### config.mk
export PLATFORM = asap7
export DESIGN_NAME = design_switch_ctrl
export DESIGN_NICKNAME = d
export VERILOG_FILES = /design/src/rtl/design_switch_pkg.sv /design/src/rtl/design_switch_ctrl_phase_timer.sv /design/src/rtl/design_switch_ctrl.sv
export SDC_FILE = /design/constraint.sdc
export NUM_CORES = 1
export LEC_CHECK = 0
export ABC_AREA = 1
export BUFFER_PORTS_ARGS = -buffer_cell BUFx2_ASAP7_75t_R
export CORE_UTILIZATION = 35
export CORNER = TC
export CTS_CLUSTER_DIAMETER = 8
export DETAILED_ROUTE_END_ITERATION = 10
export PLACE_DENSITY_LB_ADDON = 0.2
export SLEW_MARGIN = 25
export SYNTH_ARGS = -nofsm -noshare
export SYNTH_HDL_FRONTEND = slang
export SYNTH_HIERARCHICAL = 1
export SYNTH_MINIMUM_KEEP_SIZE = 0
export SYNTH_SLANG_ARGS = --single-unit
### constraint.sdc
# times in ps, capacitances in fF
create_clock -name clk -period 995 [get_ports clk]
set_input_delay 298.5 -clock clk [delete_from_list [all_inputs] [get_ports clk]]
set_output_delay 298.5 -clock clk [all_outputs]
set_load 2 [all_outputs]
### src/rtl/design_switch_pkg.sv
// Shared types and constants for the design-switch controller.
package design_switch_pkg;

  localparam int DESIGN_IDX_W = 4;
  localparam logic [DESIGN_IDX_W-1:0] DESIGN_NONE = 4'd0;

  typedef enum logic [1:0] {
    ST_OFF,
    ST_ISOLATE,
    ST_RESET,
    ST_RUN
  } switch_state_e;

  // Out-of-range indices collapse to "no design" so the pads end up parked.
  function automatic logic [DESIGN_IDX_W-1:0] legal_select(
    input logic [DESIGN_IDX_W-1:0] sel,
    input logic [DESIGN_IDX_W-1:0] max_idx
  );
    return (sel > max_idx) ? DESIGN_NONE : sel;
  endfunction

endpackage

### src/rtl/design_switch_ctrl_phase_timer.sv
// Loadable down-counter; done is high while the count sits at zero.
module phase_timer #(
  parameter int WIDTH = 4
) (
  input  logic             clk,
  input  logic             rst,
  input  logic             load,
  input  logic [WIDTH-1:0] load_val,
  output logic             done
);

  logic [WIDTH-1:0] count_q, count_d;

  always_comb begin
    count_d = count_q;
    if (load) begin
      count_d = load_val;
    end else if (count_q != '0) begin
      count_d = count_q - 1'b1;
    end
  end

  always_ff @(posedge clk) begin
    if (rst) begin
      count_q <= '0;
    end else begin
      count_q <= count_d;
    end
  end

  assign done = (count_q == '0);

endmodule

### src/rtl/design_switch_ctrl.sv
// Sequences glitch-free hand-over of the shared pad ring between student designs.
// Optional switch statistics counter enabled by defining DESIGN_SWITCH_STATS_EN.
module design_switch_ctrl
  import design_switch_pkg::*;
#(
  parameter int NUM_PROJECTS = 13,
  parameter int ISO_CYCLES   = 4,
  parameter int RST_CYCLES   = 8
) (
  input  logic                    clk,
  input  logic                    rst,
  input  logic                    req_valid,
  input  logic [DESIGN_IDX_W-1:0] req_select,
  output logic                    busy,
  output logic                    req_drop,
  output logic                    sel_err,
  output logic [DESIGN_IDX_W-1:0] active_select,
  output logic                    pad_isolate,
  output logic                    design_rst,
  output logic [7:0]              switch_count
);

  localparam int PHASE_MAX = (ISO_CYCLES > RST_CYCLES) ? ISO_CYCLES : RST_CYCLES;
  localparam int CNT_W     = $clog2(PHASE_MAX) + 1;
  localparam logic [DESIGN_IDX_W-1:0] MAX_IDX = DESIGN_IDX_W'(NUM_PROJECTS);

  switch_state_e           state_q, state_d;
  logic [DESIGN_IDX_W-1:0] target_q, target_d;
  logic [DESIGN_IDX_W-1:0] active_select_q, active_select_d;
  logic                    pad_isolate_q, pad_isolate_d;
  logic                    design_rst_q, design_rst_d;
  logic                    busy_q, busy_d;
  logic                    req_drop_q, req_drop_d;
  logic                    sel_err_q, sel_err_d;

  logic [DESIGN_IDX_W-1:0] req_idx;
  logic                    start_seq;
  logic                    timer_load;
  logic [CNT_W-1:0]        timer_val;
  logic                    timer_done;

  assign req_idx = legal_select(req_select, MAX_IDX);

  phase_timer #(
    .WIDTH (CNT_W)
  ) u_phase_timer (
    .clk      (clk),
    .rst      (rst),
    .load     (timer_load),
    .load_val (timer_val),
    .done     (timer_done)
  );

  always_comb begin
    state_d         = state_q;
    target_d        = target_q;
    active_select_d = active_select_q;
    pad_isolate_d   = pad_isolate_q;
    design_rst_d    = design_rst_q;
    busy_d          = busy_q;
    timer_load      = 1'b0;
    timer_val       = '0;
    start_seq       = 1'b0;
    req_drop_d      = req_valid && busy_q;
    sel_err_d       = sel_err_q || (req_valid && (req_select > MAX_IDX));

    unique case (state_q)
      ST_OFF:  start_seq = req_valid && (req_idx != DESIGN_NONE);
      ST_RUN:  start_seq = req_valid && (req_idx != active_select_q);
      ST_ISOLATE: begin
        // The mux only moves here, while the pads are still isolated.
        if (timer_done) begin
          if (target_q != DESIGN_NONE) begin
            state_d         = ST_RESET;
            active_select_d = target_q;
            design_rst_d    = 1'b1;
            timer_load      = 1'b1;
            timer_val       = CNT_W'(RST_CYCLES - 1);
          end else begin
            state_d         = ST_OFF;
            active_select_d = DESIGN_NONE;
            design_rst_d    = 1'b1;
            busy_d          = 1'b0;
          end
        end
      end
      ST_RESET: begin
        if (timer_done) begin
          state_d       = ST_RUN;
          pad_isolate_d = 1'b0;
          design_rst_d  = 1'b0;
          busy_d        = 1'b0;
        end
      end
      default: state_d = ST_OFF;
    endcase

    // The outgoing design keeps its current reset level during isolation.
    if (start_seq) begin
      state_d       = ST_ISOLATE;
      target_d      = req_idx;
      pad_isolate_d = 1'b1;
      busy_d        = 1'b1;
      timer_load    = 1'b1;
      timer_val     = CNT_W'(ISO_CYCLES - 1);
    end
  end

  always_ff @(posedge clk) begin
    if (rst) begin
      state_q         <= ST_OFF;
      target_q        <= DESIGN_NONE;
      active_select_q <= DESIGN_NONE;
      pad_isolate_q   <= 1'b1;
      design_rst_q    <= 1'b1;
      busy_q          <= 1'b0;
      req_drop_q      <= 1'b0;
      sel_err_q       <= 1'b0;
    end else begin
      state_q         <= state_d;
      target_q        <= target_d;
      active_select_q <= active_select_d;
      pad_isolate_q   <= pad_isolate_d;
      design_rst_q    <= design_rst_d;
      busy_q          <= busy_d;
      req_drop_q      <= req_drop_d;
      sel_err_q       <= sel_err_d;
    end
  end

  assign busy          = busy_q;
  assign req_drop      = req_drop_q;
  assign sel_err       = sel_err_q;
  assign active_select = active_select_q;
  assign pad_isolate   = pad_isolate_q;
  assign design_rst    = design_rst_q;

`ifdef DESIGN_SWITCH_STATS_EN
  logic [7:0] switch_count_q, switch_count_d;
  logic       seq_done;

  // RUN and OFF are only ever entered at the end of a sequence.
  assign seq_done = (state_d != state_q) && ((state_d == ST_RUN) || (state_d == ST_OFF));

  always_comb begin
    switch_count_d = switch_count_q;
    if (seq_done && (switch_count_q != 8'hFF)) begin
      switch_count_d = switch_count_q + 8'd1;
    end
  end

  always_ff @(posedge clk) begin
    if (rst) begin
      switch_count_q <= 8'd0;
    end else begin
      switch_count_q <= switch_count_d;
    end
  end

  assign switch_count = switch_count_q;
`else
  assign switch_count = 8'd0;
`endif

endmodule
==> flow_metrics.py, run 1 <==
metrics = {
    "synth": {
        "synth_cells": 140,
        "netlist_area_sq_um": 17.28,
        "yosysSeqAreaShare_pct": 32.07,
        "yosys_warnings": 33,
        "yosysUniqueCellTypes": 26,
        "syn_avg_cell_area_sq_um": 0.1234,
        "ys_ff_latch": 19,
    },
    "sta": {
        "worstMarginPinSlew_ps": 126.2,
        "finalSetupViolCount": 0,
        "setup_tns_ps": 0,
        "fmax_mhz": 1734,
        "period_share_pct": 57.96,
        "final_max_slew_viol_count": 0,
        "rsz0062_at_grt": "false",
        "clock_skew_ps": 3.793,
        "relSlewSlack_pct": 60.57,
        "finalCriticalPeriod_ps": 576.7,
        "finalHoldViolCount": 0,
    },
    "flow_run": {
        "cap_violations": 0,
    },
    "power": {
        "leakagePower_nw": 14.39,
        "ir_drop_v": 0.0006884,
        "power_density_nw_per_um2": 4746,
        "power_mw": 0.09195,
    },
    "routing": {
        "via_per_inst": 5.156,
        "drc": 0,
        "vias": 1057,
        "drt-initial-drc-count": 20,
        "ant_nets": 0,
        "first_pass_iters": 2,
        "wl_microns": 264,
        "routedWlPerCell_microns": 1.288,
    },
    "grt": {
        "track_usage_pct": 4.466,
        "grt_max_degree": 14,
        "grt_pass1_wl_microns": 449,
        "grt_pass1_vias": 1065,
        "overflow": 0,
    },
    "critical_path": {
        "crit_start": "req_select[3]",
        "cp.arrival_ps": 608,
        "reg2reg_depth": 11,
        "r2r_end": "u_phase_timer/count_q[0]",
        "r2r-start": "u_phase_timer/count_q[0]",
        "cp_max_fo": 13,
        "cp.required_ps": 1026,
        "path_class": "in2reg",
        "reg2reg_slack_ps": 627,
        "critPathLaunchType": "input pin",
        "end_kind": "register",
        "crit_path_end": "u_phase_timer/count_q[0]",
    },
    "clock_tree": {
        "numCtsBuffers": 3,
        "cts_tree": "done",
        "hold_buffers": 0,
        "cts-resized-gates": 0,
        "cts_setup_buffers": 0,
        "cts-htree-levels": 1,
        "cts.clk_slew.worst_paths_ps": 33,
        "clkLatencyLatePin_ps": 46,
        "cts_sinks": 19,
        "clk_path_buf_depth": 2,
        "cts_root_buf": "BUFx2",
    },
    "cells_and_area": {
        "synthToLayoutAreaGrowth_pct": 12.15,
        "antennaDiodeCount": 0,
        "layout_common_cells": "DFFHQNx1, BUFx2, INVx1",
        "drive_above_1_share_pct": 31.61,
        "final_net_count": 163,
    },
    "floorplanning": {
        "die_area_sq_um": 81.45,
        "initial_core_util_pct": 36.74,
        "die_h_microns": 9.025,
        "die_w_microns": 9.025,
        "num_rows": 25,
        "io_pins": 24,
        "coreArea_sq_um": 47.02,
    },
    "worst_hold_path": {
        "hp-start": "active_select[1]",
        "hp-class": "reg2reg",
    },
    "placement": {
        "hpwlAfterDp_microns": 219.2,
        "place.port_buffers": 15,
        "gp_congestion": 0.4938,
    },
    "outcome": {
        "run_status": "completed",
    },
}
## metrics by stage
stage,instances,hold WS (ps),util (%),area [sq um],setup slack [ps]
after global placement,201,59.17,40.59,19.09,369.2
final,205,58.28,41.21,19.38,418.3
after global routing,205,59.85,41.21,19.38,399.6
after detailed placement,201,59.41,40.59,19.09,362.6
after CTS,205,58.19,41.21,19.38,417.0
after floorplan,148,56.56,-,17.63,444.3
## synth_stat cells
| cell | number | area (sq um) |
|---|---|---|
| AND2x2 | 7 | 0.6124 |
| AND2x4 | 1 | 0.1458 |
| AND3x1 | 2 | 0.1750 |
| AND3x4 | 1 | 0.2041 |
| AND4x1 | 1 | 0.1021 |
| AO21x1 | 6 | 0.5249 |
| AO221x1 | 1 | 0.1458 |
| AOI21x1 | 14 | 1.633 |
| BUFx2 | 9 | 0.6561 |
| BUFx6f | 3 | 0.4374 |
| DFFHQNx1 | 19 | 5.540 |
| INVx1 | 18 | 0.7873 |
| INVx2 | 4 | 0.2333 |
| INVx3 | 1 | 0.07290 |
| NAND2x1 | 8 | 0.6998 |
| NAND2x2 | 2 | 0.2916 |
| NAND3x1 | 3 | 0.4811 |
| NOR2x1 | 10 | 0.8748 |
| NOR2x2 | 7 | 1.021 |
| OA21x2 | 5 | 0.5103 |
| OAI21x1 | 12 | 1.400 |
| OR2x2 | 1 | 0.08748 |
| OR3x1 | 1 | 0.08748 |
| TIELOx1 | 1 | 0.04374 |
| XOR2x1 | 2 | 0.3499 |
| XOR2x2 | 1 | 0.1604 |
## metal layers
| metal | wire, microns | share of wire [%] | GRT usage [%] |
|---|---|---|---|
| M2 | 113 | 43 | 10.42 |
| M3 | 117 | 44 | 7.624 |
| M4 | 18 | 6.8 | 1.667 |
| M5 | 14 | 5.3 | 2.290 |
| M6 | 0 | 0 | 0 |
| M7 | 0 | 0 | 0 |
## cell families after synthesis
group,share of synthesized area [%]
flops,32.07
buf+inv,12.66
other cells,0.2532
xor+xnor,2.954
compound gates,24.39
simple gates,27.68
## how the worst min path moves through the flow
stage                                  end  cells past startpoint
after floorplan           active_select[0]                      1
after global placement    active_select[1]                      1
after detailed placement  active_select[1]                      1
after CTS                 active_select[1]                      1
after global routing      active_select[1]                      1
final                     active_select[1]                      1
## report_power, final
group / internal (mW) / total (mW) / switching, mW
Sequential: 0.0311 / 0.0360 / 0.00489
Clock: 0.00411 / 0.0110 / 0.00693
Combinational: 0.0182 / 0.0449 / 0.0267
Total: 0.0534 / 0.0920 / 0.0385
## worst max-delay path, stage by stage
cell,delay [ps]
BUFx2,23
INVx2,10
AOI21x1,25
XOR2x1,30
OAI21x1,15
OAI21x1,62
OAI21x1,66
INVx2,26
AND2x2,26
NAND2x1,10
AOI21x1,12
## cell type report
cell class,count,area [sq um]
multi-input combinational,85,9.506
tap,50,1.458
clock buffer,4,0.2916
inverter,23,1.094
fill,249,27.64
sequential,19,5.540
tie,9,0.3937
timing repair buffer,15,1.094
## sequential cells by signal, summed over array words and instances (netlist names)
signal and flops:
active_select 4, busy 1, design_rst 1, pad_isolate 1, req_drop 1, sel_err 1, state_q 2, target_q 4
u_phase_timer/count_q 4
Note: power is estimated with default switching activity, not from simulation.
==> run 2: changes to the inputs <==
clock period = 470 ps   (was 995 ps; I/O delays follow)
==> run 2 against run 1 <==
Net effect:
- via count rose by 1.4%
- clock skew fell by 0.35 ps
- non-clock buffer count rose by 1
- worst hold slack improved by 0.30 ps
- final cell count rose by 0.49%
- global-route usage rose by 0.12 points
- critical endpoint is now u_phase_timer/count_q[2]
- clock power rose by 120%
- flip-flop and latch count did not move
- count of clock-buffer cells in the layout did not move
- total power rose by 110%
- sequential power rose by 110%
==> flow_metrics.py, run 2 (synthesis gave the netlist of run 1 again) <==
metrics = {
    "grt": {
        "overflow": 0,
        "grt_pass1_wl_microns": 463,
        "track_usage_pct": 4.589,
        "grt_pass1_vias": 1105,
        "grt_max_degree": 13,
    },
    "critical_path": {
        "cp_max_fo": 10,
        "end_kind": "register",
        "critPathLaunchType": "register",
        "reg2reg_depth": 10,
        "path_depth": 10,
        "path_cells": "NAND2x2, NOR2x2, NAND2x2, INVx1, AND3x1, INVx1, OAI21x1, AND2x2, AOI21x1, NOR2x2",
        "slowest_stage": "DFFHQNx1",
        "path_class": "reg2reg",
        "cp_top_family": "simple AND/OR/NAND/NOR gates",
        "critical-path-max-stage-delay_ps": 70,
        "crit_buf_inv": 2,
        "cp.required_ps": 508,
        "cp.arrival_ps": 401,
    },
    "floorplanning": {
        "io_pins": 24,
        "die_w_microns": 9.025,
        "initial_core_util_pct": 36.74,
        "die_h_microns": 9.025,
        "num_rows": 25,
        "coreArea_sq_um": 47.02,
        "die_area_sq_um": 81.45,
    },
    "clock_tree": {
        "cts_tree": "done",
        "cts_setup_buffers": 0,
        "cts-htree-levels": 1,
        "clkLatencyLatePin_ps": 46,
        "numCtsBuffers": 3,
        "cts-resized-gates": 0,
        "clk_path_buf_depth": 2,
        "hold_buffers": 0,
        "cts_sinks": 19,
        "cts.clk_slew.worst_paths_ps": 34,
        "cts_root_buf": "BUFx2",
    },
    "sta": {
        "setup_tns_ps": 0,
        "rsz0062_at_grt": "false",
        "finalWorstSetupSlack_ps": 107.1,
        "relSlewSlack_pct": 70.60,
        "final_max_slew_viol_count": 0,
        "finalCriticalPeriod_ps": 362.9,
        "worstMarginPinSlew_ps": 94.07,
        "clock_skew_ps": 3.447,
        "finalSetupViolCount": 0,
        "period_share_pct": 77.22,
        "finalHoldViolCount": 0,
        "fmax_mhz": 2755,
    },
    "power": {
        "power_density_nw_per_um2": 10070,
        "p_int_mw": 0.1135,
        "leakagePower_nw": 14.50,
        "ir_drop_v": 0.001402,
        "power_frac_seq_pct": 38.7,
        "switching_share_pct": 42.11,
        "p_clk_share_pct": 12.2,
        "switchingPower_mw": 0.08256,
        "p_comb_share_pct": 49.1,
    },
    "worst_hold_path": {
        "hp-class": "reg2reg",
        "holdPathStages": 1,
    },
    "cells_and_area": {
        "seqCellArea_sq_um": 5.540,
        "drive_above_1_share_pct": 32.05,
        "layout_common_cells": "DFFHQNx1, BUFx2, INVx1",
        "multi_input_area_sq_um": 9.506,
        "final_net_count": 164,
        "synthToLayoutAreaGrowth_pct": 12.66,
        "antennaDiodeCount": 0,
        "fillers": 256,
    },
    "routing": {
        "via_per_inst": 5.204,
        "drc": 0,
        "drt-initial-drc-count": 9,
        "first_pass_iters": 2,
        "vias": 1072,
        "ant_nets": 0,
        "routedWlPerCell_microns": 1.306,
        "wl_microns": 269,
    },
    "placement": {
        "pre_cts_slack_ps": 72.25,
        "gp_congestion": 0.4943,
        "hpwlAfterDp_microns": 231.6,
        "place.port_buffers": 15,
    },
    "flow_run": {
        "cap_violations": 0,
    },
    "outcome": {
        "run_status": "completed",
    },
}
-- run 2: cell types whose count changed in the layout (fill, tap and decap cells not counted) --
cell,change
BUFx3,+1
-- run 2: worst paths after layout --
path	slack (ps)	endpoint	from
hold reg to reg	59	active_select[0]	active_select[0]
hold / removal	59	active_select[0]	active_select[0]
setup reg to reg	107	u_phase_timer/count_q[2]	u_phase_timer/count_q[0]
setup / recovery	107	u_phase_timer/count_q[2]	u_phase_timer/count_q[0]
-- run 2: cell type report --
cell class / instances / share of cell area (%)
Sequential cell: 19 / 28.46
Tie cell: 9 / 2.022
Multi-Input combinational cell: 85 / 48.84
Inverter: 23 / 5.618
Clock buffer: 4 / 1.498
Timing Repair Buffer: 16 / 6.067
Tap cell: 50 / 7.491
-- run 2: through the flow --
stage | util (%) | hold WS, ps | power [mW] | cells | area [sq um]
finish | 41.40 | 58.58 | 0.1961 | 206 | 19.46
global route | 41.40 | 60.56 | 0.2037 | 206 | 19.46
CTS | 41.40 | 58.82 | 0.1978 | 206 | 19.46
detailed placement | 40.78 | 60.14 | 0.1755 | 202 | 19.17
global placement | 40.78 | 60.33 | 0.1748 | 202 | 19.17
floorplan | - | 56.56 | 0.1668 | 148 | 17.63
-- run 2: power by group through the flow --
stage	combinational [mW]	sequential, mW	clock (mW)
floorplan	0.0895	0.0773	0
global placement	0.0964	0.0784	0
detailed placement	0.0970	0.0785	0
CTS	0.0972	0.0761	0.0246
global route	0.101	0.0768	0.0256
finish	0.0962	0.0759	0.0239
-- run 2: worst register-to-register path, delay by kind of cell, from the launching register on --
family	cells	stage delay, ps
and+or+nand+nor	6	151
buffers and inverters	2	63
AOI/OAI and AO/OA	2	70
DFF	1	70
-- run 2: routing by layer --
layer  global-route usage (%)  share of wire (%)  routed length (microns)
M2                      9.771                 41                      111
M4                      1.510                4.8                       13
M5                      2.345                7.1                       19
M3                      8.828                 46                      125
M7                          0                  0                        0
M6                          0                  0                        0
==> run 3: changes to the inputs <==
clock period = 310 ps   (was 470 ps; I/O delays follow)
==> run 3 against run 2 <==
Net effect:
- design area up 7.1%
- combinational power up 77%
- count of clock-buffer cells in the layout unchanged
- critical path depth unchanged
- final cell count up 6.8%
- fmax up 24%
- utilization up 2.9 points
- wire length up 5.2%
- first-iteration DRC count down 44%
==> flow_metrics.py, run 3 (synthesis gave the netlist of run 1 again) <==
metrics = {
    "critical_path": {
        "critPathLaunchType": "register",
        "r2r-start": "u_phase_timer/count_q[0]",
        "reg2reg_depth": 10,
        "path_class": "reg2reg",
        "reg2reg_slack_ps": 18,
        "path_cells": "NAND2x2, NOR2x2, NAND2x2, INVx1, AND3x1, INVx2, OAI21x1, AND2x2, OAI21x1, NOR2x2",
        "path_depth": 10,
        "end_kind": "register",
        "crit_path_end": "u_phase_timer/count_q[1]",
        "crit_buf_inv": 2,
        "cp.arrival_ps": 327,
        "crit_start": "u_phase_timer/count_q[0]",
        "r2r_end": "u_phase_timer/count_q[1]",
        "cp.required_ps": 345,
        "cp_max_fo": 8,
        "critical-path-max-stage-delay_ps": 68,
        "slowest_stage": "DFFHQNx1",
        "cp_top_family": "simple AND/OR/NAND/NOR gates",
    },
    "sta": {
        "finalSetupViolCount": 0,
        "finalCriticalPeriod_ps": 291.9,
        "fmax_mhz": 3426,
        "setup_tns_ps": 0,
        "rsz0062_at_grt": "false",
        "worst_hold_slack_ps": 59.55,
        "finalWorstSetupSlack_ps": 18.12,
        "final_max_slew_viol_count": 0,
        "worstMarginPinSlew_ps": 75.41,
        "clock_skew_ps": 3.647,
        "period_share_pct": 94.15,
        "finalHoldViolCount": 0,
        "relSlewSlack_pct": 76.43,
    },
    "power": {
        "power_density_nw_per_um2": 15380,
        "ir_drop_v": 0.002657,
        "leakagePower_nw": 16.39,
    },
    "placement": {
        "place.port_buffers": 15,
        "hpwlAfterDp_microns": 240.4,
        "gp_congestion": 0.5057,
        "pre_cts_slack_ps": -16.51,
        "placedCellCount": 215,
    },
    "cells_and_area": {
        "drive_above_1_share_pct": 38.82,
        "final_cells": 220,
        "fillers": 259,
        "multi_input_area_sq_um": 9.623,
        "seqCellArea_sq_um": 5.540,
        "layout_common_cells": "DFFHQNx1, BUFx2, INVx1",
        "synthToLayoutAreaGrowth_pct": 20.68,
        "fin_util_pct": 44.34,
        "final_net_count": 178,
        "antennaDiodeCount": 0,
    },
    "routing": {
        "first_pass_iters": 2,
        "ant_nets": 0,
        "wl_microns": 283,
        "drt-initial-drc-count": 5,
        "vias": 1127,
        "routedWlPerCell_microns": 1.286,
        "via_per_inst": 5.123,
        "drc": 0,
    },
    "grt": {
        "grt_pass1_wl_microns": 484,
        "track_usage_pct": 4.844,
        "grt_pass1_vias": 1167,
        "grt_max_degree": 13,
        "overflow": 0,
    },
    "clock_tree": {
        "cts_tree": "done",
        "numCtsBuffers": 3,
        "cts-htree-levels": 1,
        "hold_buffers": 0,
        "clk_path_buf_depth": 2,
        "cts_sinks": 19,
        "cts.clk_slew.worst_paths_ps": 34,
        "cts_root_buf": "BUFx2",
        "clkLatencyLatePin_ps": 46,
    },
    "floorplanning": {
        "die_area_sq_um": 81.45,
        "io_pins": 24,
        "num_rows": 25,
        "die_h_microns": 9.025,
        "die_w_microns": 9.025,
        "initial_core_util_pct": 36.74,
        "coreArea_sq_um": 47.02,
    },
    "flow_run": {
        "cap_violations": 0,
    },
    "outcome": {
        "run_status": "completed",
    },
    "worst_hold_path": {
        "hp-start": "req_valid",
        "hp-class": "in2reg",
    },
}
==> run 3: cell types whose count changed in the layout (fill, tap and decap cells not counted) <==
cell | before | now
NAND2x2 | 2 | 3
INVx1 | 18 | 17
NAND2x1 | 8 | 7
INVx4 | 0 | 1
AND2x4 | 1 | 2
BUFx3 | 1 | 15
AND2x2 | 7 | 6
==> run 3: through the flow <==
stage                     power (mW)  instance area, sq um
after CTS                     0.3210                 20.76
after floorplan               0.2596                 17.90
after global placement        0.2858                 20.47
after detailed placement      0.2871                 20.47
after global routing          0.3334                 20.85
final                         0.3206                 20.85
==> run 3: how the worst min path moves through the flow <==
stage | end | slack, ps | depth (start not counted)
floorplan | active_select[0] | 57 | 1
global placement | active_select[1] | 59 | 1
detailed placement | active_select[1] | 62 | 1
CTS | req_drop | 59 | 2
global route | req_drop | 56 | 2
finish | req_drop | 60 | 2
==> run 3: repair_timing <==
action,in CTS,in global routing
endpoints found under the setup margin,0,3
gates resized for setup,0,0
setup buffers,0,1
==> run 3: report_power, final <==
part	switching (mW)	internal, mW	total, mW
sequential	0.0151	0.0998	0.115
clock	0.0226	0.0132	0.0358
combinational	0.0943	0.0755	0.170
total	0.132	0.188	0.321
==> run 3: per-layer routing <==
metal / vias to the layer above / wire, microns / global-route usage, %
M7: - / 0 / 0
M3: 41 / 137 / 9.310
M6: 0 / 0 / 0
M5: 0 / 20 / 2.781
M4: 21 / 14 / 1.563
M2: 585 / 110 / 10.08
M1: 480 / - / -
==> run 3: area by class of cell <==
cell class                      count  share of cell area [%]
Sequential cell                    19                   26.57
Clock buffer                        4                   1.399
Inverter                           23                   5.455
Timing Repair Buffer               30                   11.54
Multi-Input combinational cell     85                   46.15
Tap cell                           50                   6.993
Tie cell                            9                   1.888
